[src/rtl/ps2_defs_pkg.sv]
// rtl/ps2_defs_pkg.sv - shared FSM encodings and PS/2 scan-code constants
package ps2_defs;

   typedef enum logic [1:0] {
      ST_IDLE   = 2'd0,
      ST_POP    = 2'd1,
      ST_WAIT   = 2'd2,
      ST_DECODE = 2'd3
   } ps2_state_t;

   localparam logic [7:0] PS2_EXT     = 8'hE0;
   localparam logic [7:0] PS2_BRK     = 8'hF0;
   localparam logic [7:0] PS2_BRK_ALT = 8'h00;
   localparam logic [7:0] PS2_SHIFT_L = 8'h12;
   localparam logic [7:0] PS2_SHIFT_R = 8'h59;

endpackage

[src/rtl/ps2_kbd_ctrl_scan2ascii.sv]
// rtl/ps2_kbd_ctrl_scan2ascii.sv - combinational set-2 scan code to ASCII ROM
module ps2_scan2ascii (
   input  logic [7:0] code,
   input  logic       shift,
   input  logic       ext,
   output logic [7:0] ascii
);

   logic [7:0] letter;

   always_comb begin
      letter = 8'h00;
      case (code)
         8'h1C: letter = 8'h61;  8'h32: letter = 8'h62;  8'h21: letter = 8'h63;
         8'h23: letter = 8'h64;  8'h24: letter = 8'h65;  8'h2B: letter = 8'h66;
         8'h34: letter = 8'h67;  8'h33: letter = 8'h68;  8'h43: letter = 8'h69;
         8'h3B: letter = 8'h6A;  8'h42: letter = 8'h6B;  8'h4B: letter = 8'h6C;
         8'h3A: letter = 8'h6D;  8'h31: letter = 8'h6E;  8'h44: letter = 8'h6F;
         8'h4D: letter = 8'h70;  8'h15: letter = 8'h71;  8'h2D: letter = 8'h72;
         8'h1B: letter = 8'h73;  8'h2C: letter = 8'h74;  8'h3C: letter = 8'h75;
         8'h2A: letter = 8'h76;  8'h1D: letter = 8'h77;  8'h22: letter = 8'h78;
         8'h35: letter = 8'h79;  8'h1A: letter = 8'h7A;
         default: letter = 8'h00;
      endcase
   end

   always_comb begin
      ascii = 8'h00;
      if (!ext) begin
         if (letter != 8'h00) begin
            ascii = shift ? (letter - 8'h20) : letter;
         end else begin
            case (code)
               8'h16: ascii = shift ? 8'h21 : 8'h31;
               8'h1E: ascii = shift ? 8'h40 : 8'h32;
               8'h26: ascii = shift ? 8'h23 : 8'h33;
               8'h25: ascii = shift ? 8'h24 : 8'h34;
               8'h2E: ascii = shift ? 8'h25 : 8'h35;
               8'h36: ascii = shift ? 8'h5E : 8'h36;
               8'h3D: ascii = shift ? 8'h26 : 8'h37;
               8'h3E: ascii = shift ? 8'h2A : 8'h38;
               8'h46: ascii = shift ? 8'h28 : 8'h39;
               8'h45: ascii = shift ? 8'h29 : 8'h30;
               8'h29: ascii = 8'h20;
               default: ascii = 8'h00;
            endcase
         end
      end
   end

endmodule

[src/rtl/ps2_kbd_ctrl.sv]
// rtl/ps2_kbd_ctrl.sv - PS/2 FIFO consumer: prefix sequencing, key state, key events
// Optional typematic repeat events: define PS2_CTRL_TYPEMATIC_EN.
module ps2_kbd_ctrl
   import ps2_defs::*;
#(
   parameter int         CNT_W   = 8,
   parameter logic [7:0] SHIFT_L = PS2_SHIFT_L,
   parameter logic [7:0] SHIFT_R = PS2_SHIFT_R
) (
   input  logic             i_clk,
   input  logic             i_clr,
   input  logic [7:0]       i_ps2_data,
   input  logic             i_ps2_ready,
   input  logic             i_ps2_overflow,
   output logic             o_nextdata_n,
   output logic [7:0]       o_key_code,
   output logic [7:0]       o_key_ascii,
   output logic             o_key_ext,
   output logic             o_key_valid,
   output logic             o_key_pressed,
   output logic             o_shift,
   output logic [CNT_W-1:0] o_press_count,
   output logic             o_overflow
);

   localparam logic [CNT_W-1:0] CNT_ONE = CNT_W'(1);

   ps2_state_t       state, state_n;
   logic [7:0]       code_r, code_n;
   logic             brk, brk_n, ext, ext_n;
   logic             nd_n, valid_n, pressed_n, shift_n, key_ext_n;
   logic [7:0]       key_code_n, key_ascii_n, map_ascii;
   logic [CNT_W-1:0] count_n;
   logic             is_shift;

   ps2_scan2ascii u_map (
      .code  (code_r),
      .shift (o_shift),
      .ext   (ext),
      .ascii (map_ascii)
   );

   assign is_shift = (code_r == SHIFT_L) || (code_r == SHIFT_R);

   always_ff @(posedge i_clk) begin
      if (i_clr) begin
         state         <= ST_IDLE;
         code_r        <= 8'h00;
         brk           <= 1'b0;
         ext           <= 1'b0;
         o_nextdata_n  <= 1'b1;
         o_key_code    <= 8'h00;
         o_key_ascii   <= 8'h00;
         o_key_ext     <= 1'b0;
         o_key_valid   <= 1'b0;
         o_key_pressed <= 1'b0;
         o_shift       <= 1'b0;
         o_press_count <= '0;
         o_overflow    <= 1'b0;
      end else begin
         state         <= state_n;
         code_r        <= code_n;
         brk           <= brk_n;
         ext           <= ext_n;
         o_nextdata_n  <= nd_n;
         o_key_code    <= key_code_n;
         o_key_ascii   <= key_ascii_n;
         o_key_ext     <= key_ext_n;
         o_key_valid   <= valid_n;
         o_key_pressed <= pressed_n;
         o_shift       <= shift_n;
         o_press_count <= count_n;
         o_overflow    <= o_overflow | i_ps2_overflow;
      end
   end

   always_comb begin
      state_n     = state;
      code_n      = code_r;
      brk_n       = brk;
      ext_n       = ext;
      valid_n     = 1'b0;
      key_code_n  = o_key_code;
      key_ascii_n = o_key_ascii;
      key_ext_n   = o_key_ext;
      pressed_n   = o_key_pressed;
      shift_n     = o_shift;
      count_n     = o_press_count;
      case (state)
         ST_IDLE: begin
            if (i_ps2_ready) begin
               code_n  = i_ps2_data;
               state_n = ST_POP;
            end
         end
         ST_POP:  state_n = ST_WAIT;
         ST_WAIT: state_n = ST_DECODE;
         ST_DECODE: begin
            state_n = ST_IDLE;
            if (code_r == PS2_EXT) begin
               ext_n = 1'b1;
            end else if (code_r == PS2_BRK || code_r == PS2_BRK_ALT) begin
               brk_n = 1'b1;
            end else if (brk) begin
               if (is_shift)
                  shift_n = 1'b0;
               else if (code_r == o_key_code)
                  pressed_n = 1'b0;
               brk_n = 1'b0;
               ext_n = 1'b0;
            end else if (is_shift) begin
               shift_n = 1'b1;
               ext_n   = 1'b0;
            end else if (o_key_pressed && code_r == o_key_code) begin
               ext_n = 1'b0;
`ifdef PS2_CTRL_TYPEMATIC_EN
               valid_n     = 1'b1;
               key_ascii_n = map_ascii;
`endif
            end else begin
               key_code_n  = code_r;
               key_ext_n   = ext;
               key_ascii_n = map_ascii;
               pressed_n   = 1'b1;
               count_n     = o_press_count + CNT_ONE;
               valid_n     = 1'b1;
               ext_n       = 1'b0;
            end
         end
         default: state_n = ST_IDLE;
      endcase
      // Pop strobe is registered, so it is low exactly while the FSM sits in POP.
      nd_n = (state_n != ST_POP);
   end

endmodule
[config.mk]
export PLATFORM = ihp-sg13g2
export DESIGN_NAME = ps2_kbd_ctrl
export DESIGN_NICKNAME = d
export VERILOG_FILES = /design/src/rtl/ps2_defs_pkg.sv /design/src/rtl/ps2_kbd_ctrl_scan2ascii.sv /design/src/rtl/ps2_kbd_ctrl.sv
export SDC_FILE = /design/constraint.sdc
export NUM_CORES = 1
export LEC_CHECK = 0
export ABC_AREA = 1
export BUFFER_PORTS_ARGS = -buffer_cell sg13g2_buf_2
export CAP_MARGIN = 40
export CORE_UTILIZATION = 30
export CTS_BUF_LIST = sg13g2_buf_4 sg13g2_buf_8
export CTS_CLUSTER_SIZE = 6
export DETAILED_ROUTE_END_ITERATION = 10
export GPL_TIMING_DRIVEN = 0
export SYNTH_ARGS = -nofsm -noshare
export SYNTH_HDL_FRONTEND = slang
export SYNTH_SLANG_ARGS = --single-unit
[constraint.sdc]
create_clock -name i_clk -period 4 [get_ports i_clk]
set_clock_uncertainty 0.15 [all_clocks]
set_input_delay 0.2 -clock i_clk [delete_from_list [all_inputs] [get_ports i_clk]]
set_output_delay 0.2 -clock i_clk [all_outputs]
set_load 0.01 [all_outputs]
* Word level (Yosys, flattened, before mapping) *
Memory sizes are Yosys's and may differ from the RTL's. A register that Yosys moved wholly into a read port is not among the register bits.
Cells that the tools add are included.

storage, ports and cells
  ROM bits = 896
  flip-flop bits (word level) = 42
  bits in latches = 0
  memories = 1
  RAM bits = 0

cells by class
  $add $sub $neg = 2
  mux-type cells = 31
  equality and inequality tests = 23
  multiply operators = 0
  shifts and indexed selects = 0
  reduce and logical (&&, ||, !) cells = 13
  divide/modulo/power cells = 0
  bitwise operators = 7
  order comparisons = 0

memory list
  memory           depth  width  read ports  clocked after memory_dff  wr ports  RTL line                       text
  (no name shown)  128    7      1           1                         0         ps2_kbd_ctrl_scan2ascii.sv:13  case (code)

operator list
  cell                                                    number
  case mux 8 bit (11 select lines)                        1
  equality test 8 x 6 -> 1 bit (second input constant)    7
  two-way mux 5 bit                                       8
  two-way mux 8 bit                                       4
  two-way mux 7 bit                                       4
  equality test 8 x 5 -> 1 bit (second input constant)    3
  equality test 8 x 7 -> 1 bit (second input constant)    3
  equality test 8 bit (second input constant)             2
  two-way mux 1 bit                                       12
  AND reduction 6 bit                                     2
  adder 8 x 1 -> 8 bit (second input constant)            1
  equality test 8 bit                                     1
  logical NOT 8 bit                                       1
  case mux 2 bit (4 select lines)                         1
  nonzero test 8 bit                                      1
  subtractor 8 x 6 -> 8 bit (second input constant)       1
  NOT 1 bit                                               6
  AND reduction 2 bit                                     3
  OR reduction 6 bit                                      1
  equality test 2 bit (second input constant)             2
  inequality test 2 x 1 -> 1 bit (second input constant)  2
  inequality test 2 bit (second input constant)           2
  AND reduction 4 bit                                     1
  equality test 2 x 1 -> 1 bit (second input constant)    1
  5 further kinds                                         6

* Depth between registers and ports, before layout *
Gate-level depths: netlist of the first run.

  word-level depth = 5
  depth in mapped cells = 15
  depth with buffers taken out = 15

* Modules after synthesis *
A second synthesis of the first run with hierarchy kept.

second synthesis, totals
  cell total of the unflattened synthesis = 398
  area, all modules = 5274.4 µm²

by module, submodules not included
  module          seq. area each (µm²)  cells an instance  instances  area each (µm²)
  ps2_kbd_ctrl    2057.5                249                1          4022.5
  ps2_scan2ascii  0.0                   149                1          1251.9

* Least setup slack after synthesis of the first run *
OpenSTA, ideal clock, no wires.

  path kind = flip-flop to flip-flop
  start = reg code_r[7]
  end = reg o_key_code[4]
  path buffers = 1
  stages on the path, launching flop included = 12
  data arrival time = 1242 ps
  setup slack = 2483 ps
  setup time = 126 ps
  path through = dfrbpq_1 -> nor2_1 -> inv_1 -> nor3_1 -> nand3_1 -> o21ai_1 -> nor3_2 -> nand2_2 -> inv_4 -> buf_8 -> o21ai_1 -> a21oi_1

on the way
  cells in the longest elaborated chain, start to end = 4
  elaborated cells on any way between the ends = 14
  classes of those cells = 5 x eq/ne; 4 x bitwise; 5 x reduce/logical

ends and longest elaborated chain
  what                                                        RTL line            text
  start, declared                                             ps2_kbd_ctrl.sv:29  logic [7:0] code_r, code_n;
  start signal, assigned                                      ps2_kbd_ctrl.sv:62  code_r <= code_n;
  equality test 8 x 5 -> 1 bit, or another cell as far along  ps2_kbd_ctrl.sv:43  assign is_shift = (code_r == SHIFT_L) || (code_r == SHIFT_R);
  logical OR 1 bit, or another cell as far along              ps2_kbd_ctrl.sv:43
  NOT 1 bit (no line)                                         --
  AND reduction 6 bit (no line) *                             --
  end signal, assigned                                        ps2_kbd_ctrl.sv:66  o_key_code <= key_code_n;
  end, declared                                               ps2_kbd_ctrl.sv:16  output logic [7:0] o_key_code,

Mark *: on every way between the ends. The rest lies on a longest branch, timed or not.
A chain may end at the register's enable or synchronous reset.

* Worst setup path in the final report of the first run *
  start = reg code_r[4]
  end = reg o_key_code[3]

Same word-level chain as after synthesis.

==> results by group, run 1 <==
Power and ir drop
  • Clock power share: 0.183
  • P_leak: 689 nW
  • Net Sw Frac: 0.196
  • Sequential power share: 0.688
  • Worst VDD drop: 3.40 mV
  • Sw power: 0.000195 W
  • Cell Int Power: 0.000802 W
  • Power Dens Cells: 160 nW/µm²
  • Combinational cell fraction of total power: 0.129

Critical path
  • Slowest cell delay on critical path: 290 ps
  • Launch point of the worst path: code_r[4]
  • Critical Path RT: 3960 ps
  • CP Cell Sequence: inv_1 > nor3_1 > nand3_1 > o21ai_1 > nor3_2 > nand2_2 > buf_1 > inv_4 > buf_8 > buf_1 > o21ai_1 > a21oi_1
  • Critical Path Sink Type: flip-flop
  • Setup Crit Path Kind: reg -> reg
  • Max FO, Critical Path: 8
  • Reg-to-Reg Start: code_r[4]
  • Arrival time worst endpoint: 2150 ps
  • Critical path's slowest cell: nor3_1
  • Startpoint Class: flip-flop

Clocking
  • Worst-Skew Late Latency: 230 ps
  • CTS Buf Count: 9
  • Worst-case clock buffer depth: 2
  • CTS tree: built
  • Hold buffers post-CTS: 1
  • Post CTS Setup Buffer Count: 0
  • Clock-pin slew on the worst setup and hold paths: 50 ps
  • H-tree lvl count: 3
  • CTS sink cnt: 48
  • CTS resizes: 0
  • Root Buffer: buf_4

Hold path
  • Hold path start: i_ps2_data[7]
  • Worst Hold Class: in -> reg

Global routing
  • Largest net degree at the start of global routing: 9
  • Grt ovf: 0
  • Total GRT Usage: 0.0516
  • First-pass GRT wire length: 17000 µm
  • Initial antenna violation count: 0
  • Vias in the first global route: 2825

Detailed routing
  • 1st-iter DRT viols: 175
  • Post-route ant nets: 0
  • Vias: 2785
  • Metal4 Wirelength: 298 µm
  • Metal2 WL: 5280 µm
  • Post-Route WL: 10500 µm
  • Wire per inst: 20.8 µm
  • DRC viols: 0
  • DR pass1 iterations: 4
  • Metal3 Wirelength: 4940 µm
  • DR vias/cell: 5.50

Die
  • Core ar.: 17000 µm²
  • Full die area: 28200 µm²
  • I/O pins: 42
  • Initial Utilization: 0.311
  • # Taps: 0
  • Core Rows: 34
  • Die span in y: 168 µm
  • Die span in x: 168 µm

STA
  • Final setup margin: 1810 ps
  • Worst Max-Slew Pin Slew: 390 ps
  • Final period util: 0.547
  • Fin crit period: 2190 ps
  • Total negative slack: 0 ps
  • Max-slew violations: 0
  • Worst slew margin: 0.845
  • RSZ-0062 raised after global routing: false
  • # setup viols final: 0
  • F_max: 0.457 GHz
  • Max-fanout violation count: 0
  • WHS: 28.6 ps
  • Final hold viol count: 0

Cells and area
  • Seq. cell area: 2350 µm²
  • Fill count: 1148
  • Share of layout cells above drive strength 1: 0.132
  • # nets final: 520
  • Most common cell after layout, fill and taps aside: nand2_1
  • Most frequent cells in the layout: 94 x nand2_1, 48 x dfrbpq_1, 48 x tiehi, 41 x buf_2, 38 x nor2_1
  • Area grow syn2layout: 17.9%
  • Layout Cells excl Fill: 506
  • Layout Utilization: 0.367
  • Area occupied by multi-input gates: 2610 µm²
  • Diode count: 0

Synth
  • Post-Syn Area per Cell: 13.4 µm²
  • Post-synthesis sequential element count: 48
  • Warnings, synthesis: 1
  • Top post-synthesis cells by area: dfrbpq_1 44%, nand2_1 13%, o21ai_1 6.3%
  • Post-synthesis cell count: 396
  • Netlist Area Pre-Place: 5290 µm²
  • Top cell type's share of synthesized area: 0.444
  • Synth area leader: dfrbpq_1
  • Distinct cell type count after synthesis: 30
  • Seq/Total Area, Yosys: 0.444

Placement
  • Final GP Congestion: 0.507
  • Inst Count DP: 496
  • PortBufs: 41
  • Post-DP HPWL: 8660 µm
  • DP Worst Slack: 1800 ps

Outcome
  • Status: finished, final reports clean

Job
  • Max Cap Viol: 0
[metal layers]
layer	global-route usage	part of all wire	vias up
Metal2	0.124	0.50	1212
Metal1	-	-	1520
Metal4	0	0.028	0
Metal5	0	0	-
Metal3	0.0864	0.47	53
[synthesized netlist by cell type]
cell type / number
nand2_1: 94
dfrbpq_1: 48
nor2_1: 38
o21ai_1: 37
a21oi_1: 34
inv_1: 32
nand3_1: 28
nor2b_1: 13
nor3_1: 13
xor2_1: 8
buf_1: 7
nand2b_1: 6
a22oi_1: 5
nor2_2: 5
nor4_1: 4
nand3b_1: 3
buf_8: 2
inv_2: 2
inv_4: 2
nand2_2: 2
nand4_1: 2
nor2b_2: 2
xnor2_1: 2
and2_1: 1
and3_1: 1
and4_1: 1
buf_4: 1
nor3_2: 1
or2_1: 1
tiehi: 1
[worst max-delay path: cells and delay by family, from the launching register on]
kind	cells	cell delay, ps
buffers and inverters	5	710
AND/OR/NAND/NOR	4	560
flip-flops	1	240
AO/OA/AOI/OAI	3	410
[area by class of cell]
cell class / count / share of cell area
Multi-Input combinational cell: 301 / 0.419
Sequential cell: 48 / 0.377
Timing Repair Buffer: 54 / 0.0762
Tie cell: 48 / 0.0558
Inverter: 36 / 0.0337
Clock buffer: 9 / 0.0209
Buffer: 10 / 0.0180
[power by group through the flow]
stage	clock, W	combinational, W	sequential (W)
6_report	0.000183	0.000129	0.000686
5_1_grt	0.000210	0.000147	0.000687
4_1_cts	0.000192	0.000128	0.000686
3_5_place_dp	0	0.000127	0.000695
3_3_place_gp	0	0.000123	0.000694
2_1_floorplan	0	0.0000903	0.000693
[per-stage QoR]
step	power [W]	instance area (µm²)
6_report	0.000998	6240
5_1_grt	0.00104	6240
4_1_cts	0.00101	6240
3_5_place_dp	0.000822	6090
3_3_place_gp	0.000817	6010
2_1_floorplan	0.000783	5640
[cells by family after synthesis]
| group | Yosys count | share of synthesized area |
|---|---|---|
| AND/OR/NAND/NOR | 215 | 0.334 |
| AO/OA/AOI/OAI | 76 | 0.132 |
| flip-flops | 48 | 0.444 |
| buffers and inverters | 46 | 0.0610 |
| XOR/XNOR | 10 | 0.0274 |
| other | 1 | 0.00137 |
[path summary, 6_finish.rpt]
| path | endpoint | slack (ps) | cells past startpoint |
|---|---|---|---|
| setup reg to reg | o_key_code[3] | 1810 | 12 |
| hold reg to reg | o_key_ascii[7] | 140 | 2 |
| hold / removal | code_r[7] | 30 | 3 |
| setup / recovery | o_key_code[3] | 1810 | 12 |
(Power assumes the default switching activity.)
==> run 2, diff against run 1 <==
- ABC_AREA: 1 -> 0
- clock period: 4 -> 1.89 ns (I/O delays scaled with it)
==> results by group, run 2 <==
STA
  • F_max: 0.555 GHz (+22%)
  • Worst Max-Slew Pin Slew: 352 ps (-38.0 ps)
  • WHS: 139 ps (+111 ps)
  • Worst slew margin: 0.860 (+0.0152)
  • Final hold viol count: 0 (unchanged)
  • Max-slew violations: 0 (unchanged)
  • Final period util: 0.953 (+0.406)
  • Max-fanout violation count: 0 (unchanged)
  • Fin crit period: 1800 ps (-389 ps)
  • # setup viols final: 0 (unchanged)

Cells and area
  • # nets final: 613 (+18%)
  • Most common cell after layout, fill and taps aside: buf_2
  • Layout Cells excl Fill: 599 (+18%)
  • Diode count: 0 (unchanged)
  • Most frequent cells in the layout: 57 x buf_2, 48 x tiehi, 44 x nand2_1, 44 x a21oi_1, 44 x dfrbpq_1
  • Area grow syn2layout: 21.8%
  • Fill count: 1373 (+20%)
  • Share of layout cells above drive strength 1: 0.189 (+0.0562)

Critical path
  • Critical Path RT: 1800 ps (-2160 ps)
  • R2r worst-path depth: 11 (-1)
  • Critical Path Sink Type: flip-flop
  • Flop2flop setup slack: 90 ps (-1720 ps)
  • Launch point of the worst path: code_r[6]
  • Setup Crit Path Kind: reg -> reg
  • Arrival time worst endpoint: 1710 ps (-440 ps)
  • Startpoint Class: flip-flop
  • Max FO, Critical Path: 8 (unchanged)
  • FF-to-FF End: o_key_ascii[7]
  • Worst Setup EP: o_key_ascii[7]
  • Reg-to-Reg Start: code_r[6]

Synth
  • Seq/Total Area, Yosys: 0.364 (-0.0805)
  • Synth area leader: dfrbpq_1
  • Post-synthesis sequential element count: 48 (unchanged)
  • Top_reg_cell synth: dfrbpq_1
  • Distinct cell type count after synthesis: 39 (+30%)
  • Netlist Area Pre-Place: 6470 µm² (+22%)
  • Post-synthesis cell count: 455 (+15%)
  • Post-Syn Area per Cell: 14.2 µm² (+6.3%)
  • Post-synth top cells: 48 x dfrbpq_1, 45 x a21oi_1, 45 x nand2_1
  • Top cell type's share of synthesized area: 0.364 (-0.0805)
  • Warnings, synthesis: 1 (unchanged)
  • Most numerous cell in the Yosys netlist: dfrbpq_1
  • Top post-synthesis cells by area: dfrbpq_1 36%, a21oi_1 6.3%, buf_8 5.1%

Detailed routing
  • DR pass1 iterations: 4 (unchanged)
  • Metal2 WL: 7440 µm (+41%)
  • Wire per inst: 25.7 µm (+23%)
  • Uppermost layer routed: Metal5
  • 1st-iter DRT viols: 310 (+77%)
  • Post-route ant nets: 0 (unchanged)
  • Post-Route WL: 15400 µm (+46%)
  • Metal4 Wirelength: 902 µm (+200%)
  • DR vias/cell: 6.37 (+16%)
  • DRC viols: 0 (unchanged)
  • Metal3 Wirelength: 7040 µm (+42%)
  • Vias: 3818 (+37%)

Die
  • Core Rows: 38 (+12%)
  • Initial Utilization: 0.308 (-0.00345)
  • Die span in x: 182 µm (+8.3%)
  • # Taps: 0 (unchanged)
  • Die span in y: 182 µm (+8.3%)
  • I/O pins: 42 (unchanged)
  • Core ar.: 21000 µm² (+24%)
  • Full die area: 33100 µm² (+17%)

Global routing
  • Largest net degree at the start of global routing: 9 (unchanged)
  • Total GRT Usage: 0.0633 (+0.0117)
  • Grt ovf: 0 (unchanged)
  • First-pass GRT wire length: 24400 µm (+44%)
  • Initial antenna violation count: 0 (unchanged)
  • Vias in the first global route: 3733 (+32%)

Power and ir drop
  • P_leak: 857 nW (+24%)
  • Worst VDD drop: 4.42 mV (+30%)
  • Power Dens Cells: 311 nW/µm² (+95%)

Clocking
  • CTS Buf Count: 9 (unchanged)
  • CTS tree: built
  • Root Buffer: buf_8
  • Worst-Skew Late Latency: 170 ps (-60 ps)
  • CTS sink cnt: 48 (unchanged)
  • Worst-case clock buffer depth: 2 (unchanged)
  • Clock-pin slew on the worst setup and hold paths: 30 ps (-20 ps)
  • H-tree lvl count: 3 (unchanged)

Job
  • Max Cap Viol: 0 (unchanged)

Outcome
  • Status: finished, final reports clean

Placement
  • PortBufs: 39 (-4.9%)
  • Inst Count DP: 573 (+16%)
  • Post-DP HPWL: 12300 µm (+42%)
  • Final GP Congestion: 0.524 (+3.3%)

Hold path
  • Worst Hold Class: in -> reg
==> run 2: cell families (layout without fill, tap and decap cells) <==
kind of cell,after synthesis,count (layout),synth area share
and+or+nand+nor,222,222,0.317
AOI/OAI and AO/OA,106,106,0.164
buffers and inverters,55,152,0.0982
DFF,48,48,0.364
xor gates and xnor gates,15,15,0.0337
muxes,8,8,0.0227
other,1,48,0.00112
==> run 2: per-layer routing <==
metal	global-route usage	up-vias
Metal3	0.102	171
Metal2	0.158	1759
Metal5	0	-
Metal4	0	2
Metal1	-	1886
==> run 2: report_power, final <==
part / total [W] / internal [W] / switching [W]
logic: 0.000428 / 0.000181 / 0.000246
registers: 0.00143 / 0.00141 / 0.0000158
clock network: 0.000594 / 0.000350 / 0.000243
total: 0.00245 / 0.00194 / 0.000506
==> run 2: final cells by class <==
class	instances	area (µm²)	area share
repair buffers	88	804	0.102
clock buffers	9	212	0.0270
multi-input cells	351	3510	0.446
plain buffers	38	541	0.0687
tie cells	48	348	0.0442
flip-flops and latches	48	2360	0.300
inverters	17	96.2	0.0122
==> run 2: what timing repair did <==
item,4_1_cts,5_1_grt
endpoints found under the setup margin,20,28
hold buffers,2,0
setup buffers,9,7
pin swaps,4,9
cloned,0,0
resized for setup,10,23
hold endpoints to repair,2,0
==> run 2: how the worst min path moves through the flow <==
stage	start	end	slack [ps]	depth (start not counted)
after global routing	i_ps2_data[1]	code_r[1]	150	3
after global placement	i_ps2_overflow	o_overflow	130	3
after CTS	i_ps2_data[1]	code_r[1]	130	3
final	i_ps2_data[1]	code_r[1]	140	3
after detailed placement	i_ps2_overflow	o_overflow	140	3
after floorplan	i_ps2_data[7]	code_r[7]	50	2
==> run 2: through the flow <==
| stage | instance area [µm²] | power (W) | TNS (ps) | setup slack [ps] | util |
|---|---|---|---|---|---|
| 3_3_place_gp | 7160 | 0.00180 | 0 | 159 | 0.341 |
| 4_1_cts | 7720 | 0.00244 | 0 | 3.70 | 0.367 |
| 2_1_floorplan | 6810 | 0.00171 | 0 | 385 | - |
| 6_report | 7870 | 0.00245 | 0 | 88.7 | 0.374 |
| 5_1_grt | 7870 | 0.00255 | -86.2 | -33.7 | 0.374 |
| 3_5_place_dp | 7390 | 0.00183 | -3000 | -215 | 0.352 |
==> run 2: worst max-delay path, stage by stage, from the launching register on <==
cell	delay (ps)
dfrbpq_2	200
buf_8	80
buf_4	90
and3_2	110
o21ai_1	130
buf_1	110
nand4_1	120
buf_2	130
nor3_2	160
buf_2	150
mux2_2	180
and2_1	70
==> run 3, diff against run 2 <==
- MAX_ROUTING_LAYER: not set -> Metal4
==> results by group, run 3 (synthesis gave the netlist of run 2 again) <==
Cells and area
  • Design area: 7870 µm² (-0.12%)
  • Layout Cells excl Fill: 599 (unchanged)
  • Diode count: 0 (unchanged)
  • Share of layout cells above drive strength 1: 0.185 (-0.00334)
  • Area grow syn2layout: 21.6%
  • Most common cell after layout, fill and taps aside: buf_2
  • # nets final: 613 (unchanged)
  • Most frequent cells in the layout: 56 x buf_2, 48 x tiehi

Die
  • Die span in y: 182 µm (unchanged)
  • Core Rows: 38 (unchanged)
  • Core ar.: 21000 µm² (unchanged)
  • Full die area: 33100 µm² (unchanged)
  • # Taps: 0 (unchanged)
  • I/O pins: 42 (unchanged)
  • Initial Utilization: 0.308 (unchanged)
  • Die span in x: 182 µm (unchanged)

STA
  • Worst Max-Slew Pin Slew: 374 ps (+22.5 ps)
  • Total negative slack: 0 ps (unchanged)
  • Fin crit period: 1820 ps (+18.2 ps)
  • F_max: 0.550 GHz (-1.0%)
  • Worst slew margin: 0.851 (-0.00897)
  • Final period util: 0.963 (+0.00965)
  • Max-fanout violation count: 0 (unchanged)
  • # setup viols final: 0 (unchanged)
  • Final hold viol count: 0 (unchanged)
  • Max-slew violations: 0 (unchanged)

Clocking
  • CTS tree: built
  • Worst-Skew Late Latency: 170 ps (about the same)
  • H-tree lvl count: 3 (unchanged)
  • Clock-pin slew on the worst setup and hold paths: 30 ps (about the same)
  • CTS sink cnt: 48 (unchanged)
  • Root Buffer: buf_8
  • Worst-case clock buffer depth: 2 (unchanged)
  • CTS Buf Count: 9 (unchanged)

Hold path
  • Worst Hold Class: reg -> reg

Global routing
  • Vias in the first global route: 3750 (+0.46%)
  • Initial antenna violation count: 0 (unchanged)
  • Top Usage Layer GRT: Metal2
  • Metal2 Use GR: 0.158 (about the same)
  • Total GRT Usage: 0.0880 (+0.0247)
  • Largest net degree at the start of global routing: 9 (unchanged)
  • Grt ovf: 0 (unchanged)
  • Metal3 Usage GRT: 0.102 (+0.000312)
  • First-pass GRT wire length: 24500 µm (+0.35%)
  • Global Route Metal4 Usage: 0 (unchanged)

Power and ir drop
  • Worst VDD drop: 4.11 mV (-6.9%)
  • P_leak: 858 nW (about the same)
  • Power Dens Cells: 312 nW/µm² (+0.12%)
  • Total power: 0.00245 W (about the same)

Detailed routing
  • 1st-iter DRT viols: 310 (unchanged)
  • Metal2 WL: 7400 µm (-0.51%)
  • DR vias/cell: 6.38 (about the same)
  • DRC viols: 0 (unchanged)
  • Post-Route WL: 15400 µm (+0.18%)
  • Post-route ant nets: 0 (unchanged)
  • DR pass1 iterations: 5 (+1)
  • Vias: 3821 (+0.079%)
  • Wire per inst: 25.7 µm (+0.18%)
  • Metal3 Wirelength: 7080 µm (+0.55%)
  • Metal4 Wirelength: 930 µm (+3.1%)

Outcome
  • Status: finished, final reports clean

Placement
  • Area post-placement: 7390 µm² (unchanged)
  • Inst Count DP: 573 (unchanged)
  • Final GP Congestion: 0.650 (+24%)
  • Post-DP HPWL: 12300 µm (unchanged)
  • PortBufs: 39 (unchanged)

Critical path
  • Arrival time worst endpoint: 1730 ps (+20 ps)
  • Max FO, Critical Path: 8 (unchanged)
  • Setup Crit Path Kind: reg -> reg
  • Critical Path Sink Type: flip-flop
  • Critical Path RT: 1800 ps (about the same)
  • Startpoint Class: flip-flop

Job
  • Max Cap Viol: 0 (unchanged)
==> run 3: cell types whose count changed in the layout (fill, tap and decap cells not counted) <==
cell   change
buf_1      +2
buf_2      -1
buf_4      -1
==> run 3: layer usage <==
metal,vias up,part of all wire
Metal5,-,0
Metal4,0,0.060
Metal3,193,0.46
Metal1,1883,-
Metal2,1745,0.48
==> run 3: through the flow <==
step / hold slack (ps) / setup WS, ps / utilization
finish: 143 / 70.5 / 0.374
detailed placement: 137 / -215 / 0.352
CTS: 127 / 3.70 / 0.367
global placement: 129 / 159 / 0.341
floorplan: 50.3 / 385 / -
global route: 151 / -39.7 / 0.374
==> run 3: worst paths after layout <==
kind,to,slack [ps],from,cells after the start
max,o_key_ascii[7],70,code_r[6],11
min,o_key_ascii[0],140,o_key_ascii[0],2
max reg2reg,o_key_ascii[7],70,code_r[6],11
min reg2reg,o_key_ascii[0],140,o_key_ascii[0],2
==> run 3: layout make-up <==
class                           instances  area [µm²]
Sequential cell                        48        2360
Inverter                               17        96.2
Multi-Input combinational cell        351        3510
Clock buffer                            9         212
Fill cell                            1372       13200
Buffer                                 38         541
Timing Repair Buffer                   88         795
Tie cell                               48         348
==> run 3: repair_timing <==
item / 4_1_cts / 5_1_grt
endpoints found under the hold margin: 2 / 0
setup endpoints to repair: 20 / 28
setup buffers: 9 / 7
gates resized for setup: 10 / 22
hold buffers: 2 / 0
pin swaps: 4 / 8
==> run 3: power by group <==
group          switching [W]  internal (W)
clock               0.000244      0.000350
combinational       0.000246      0.000181
sequential         0.0000159       0.00141
total               0.000506       0.00194
==> run 3: worst max-delay path, stage by stage (launching register included) <==
cell,delay [ps]
dfrbpq_2,200
buf_8,80
buf_4,90
and3_2,110
o21ai_1,130
buf_1,110
nand4_1,120
buf_2,130
nor3_2,140
buf_1,170
mux2_2,200
and2_1,70
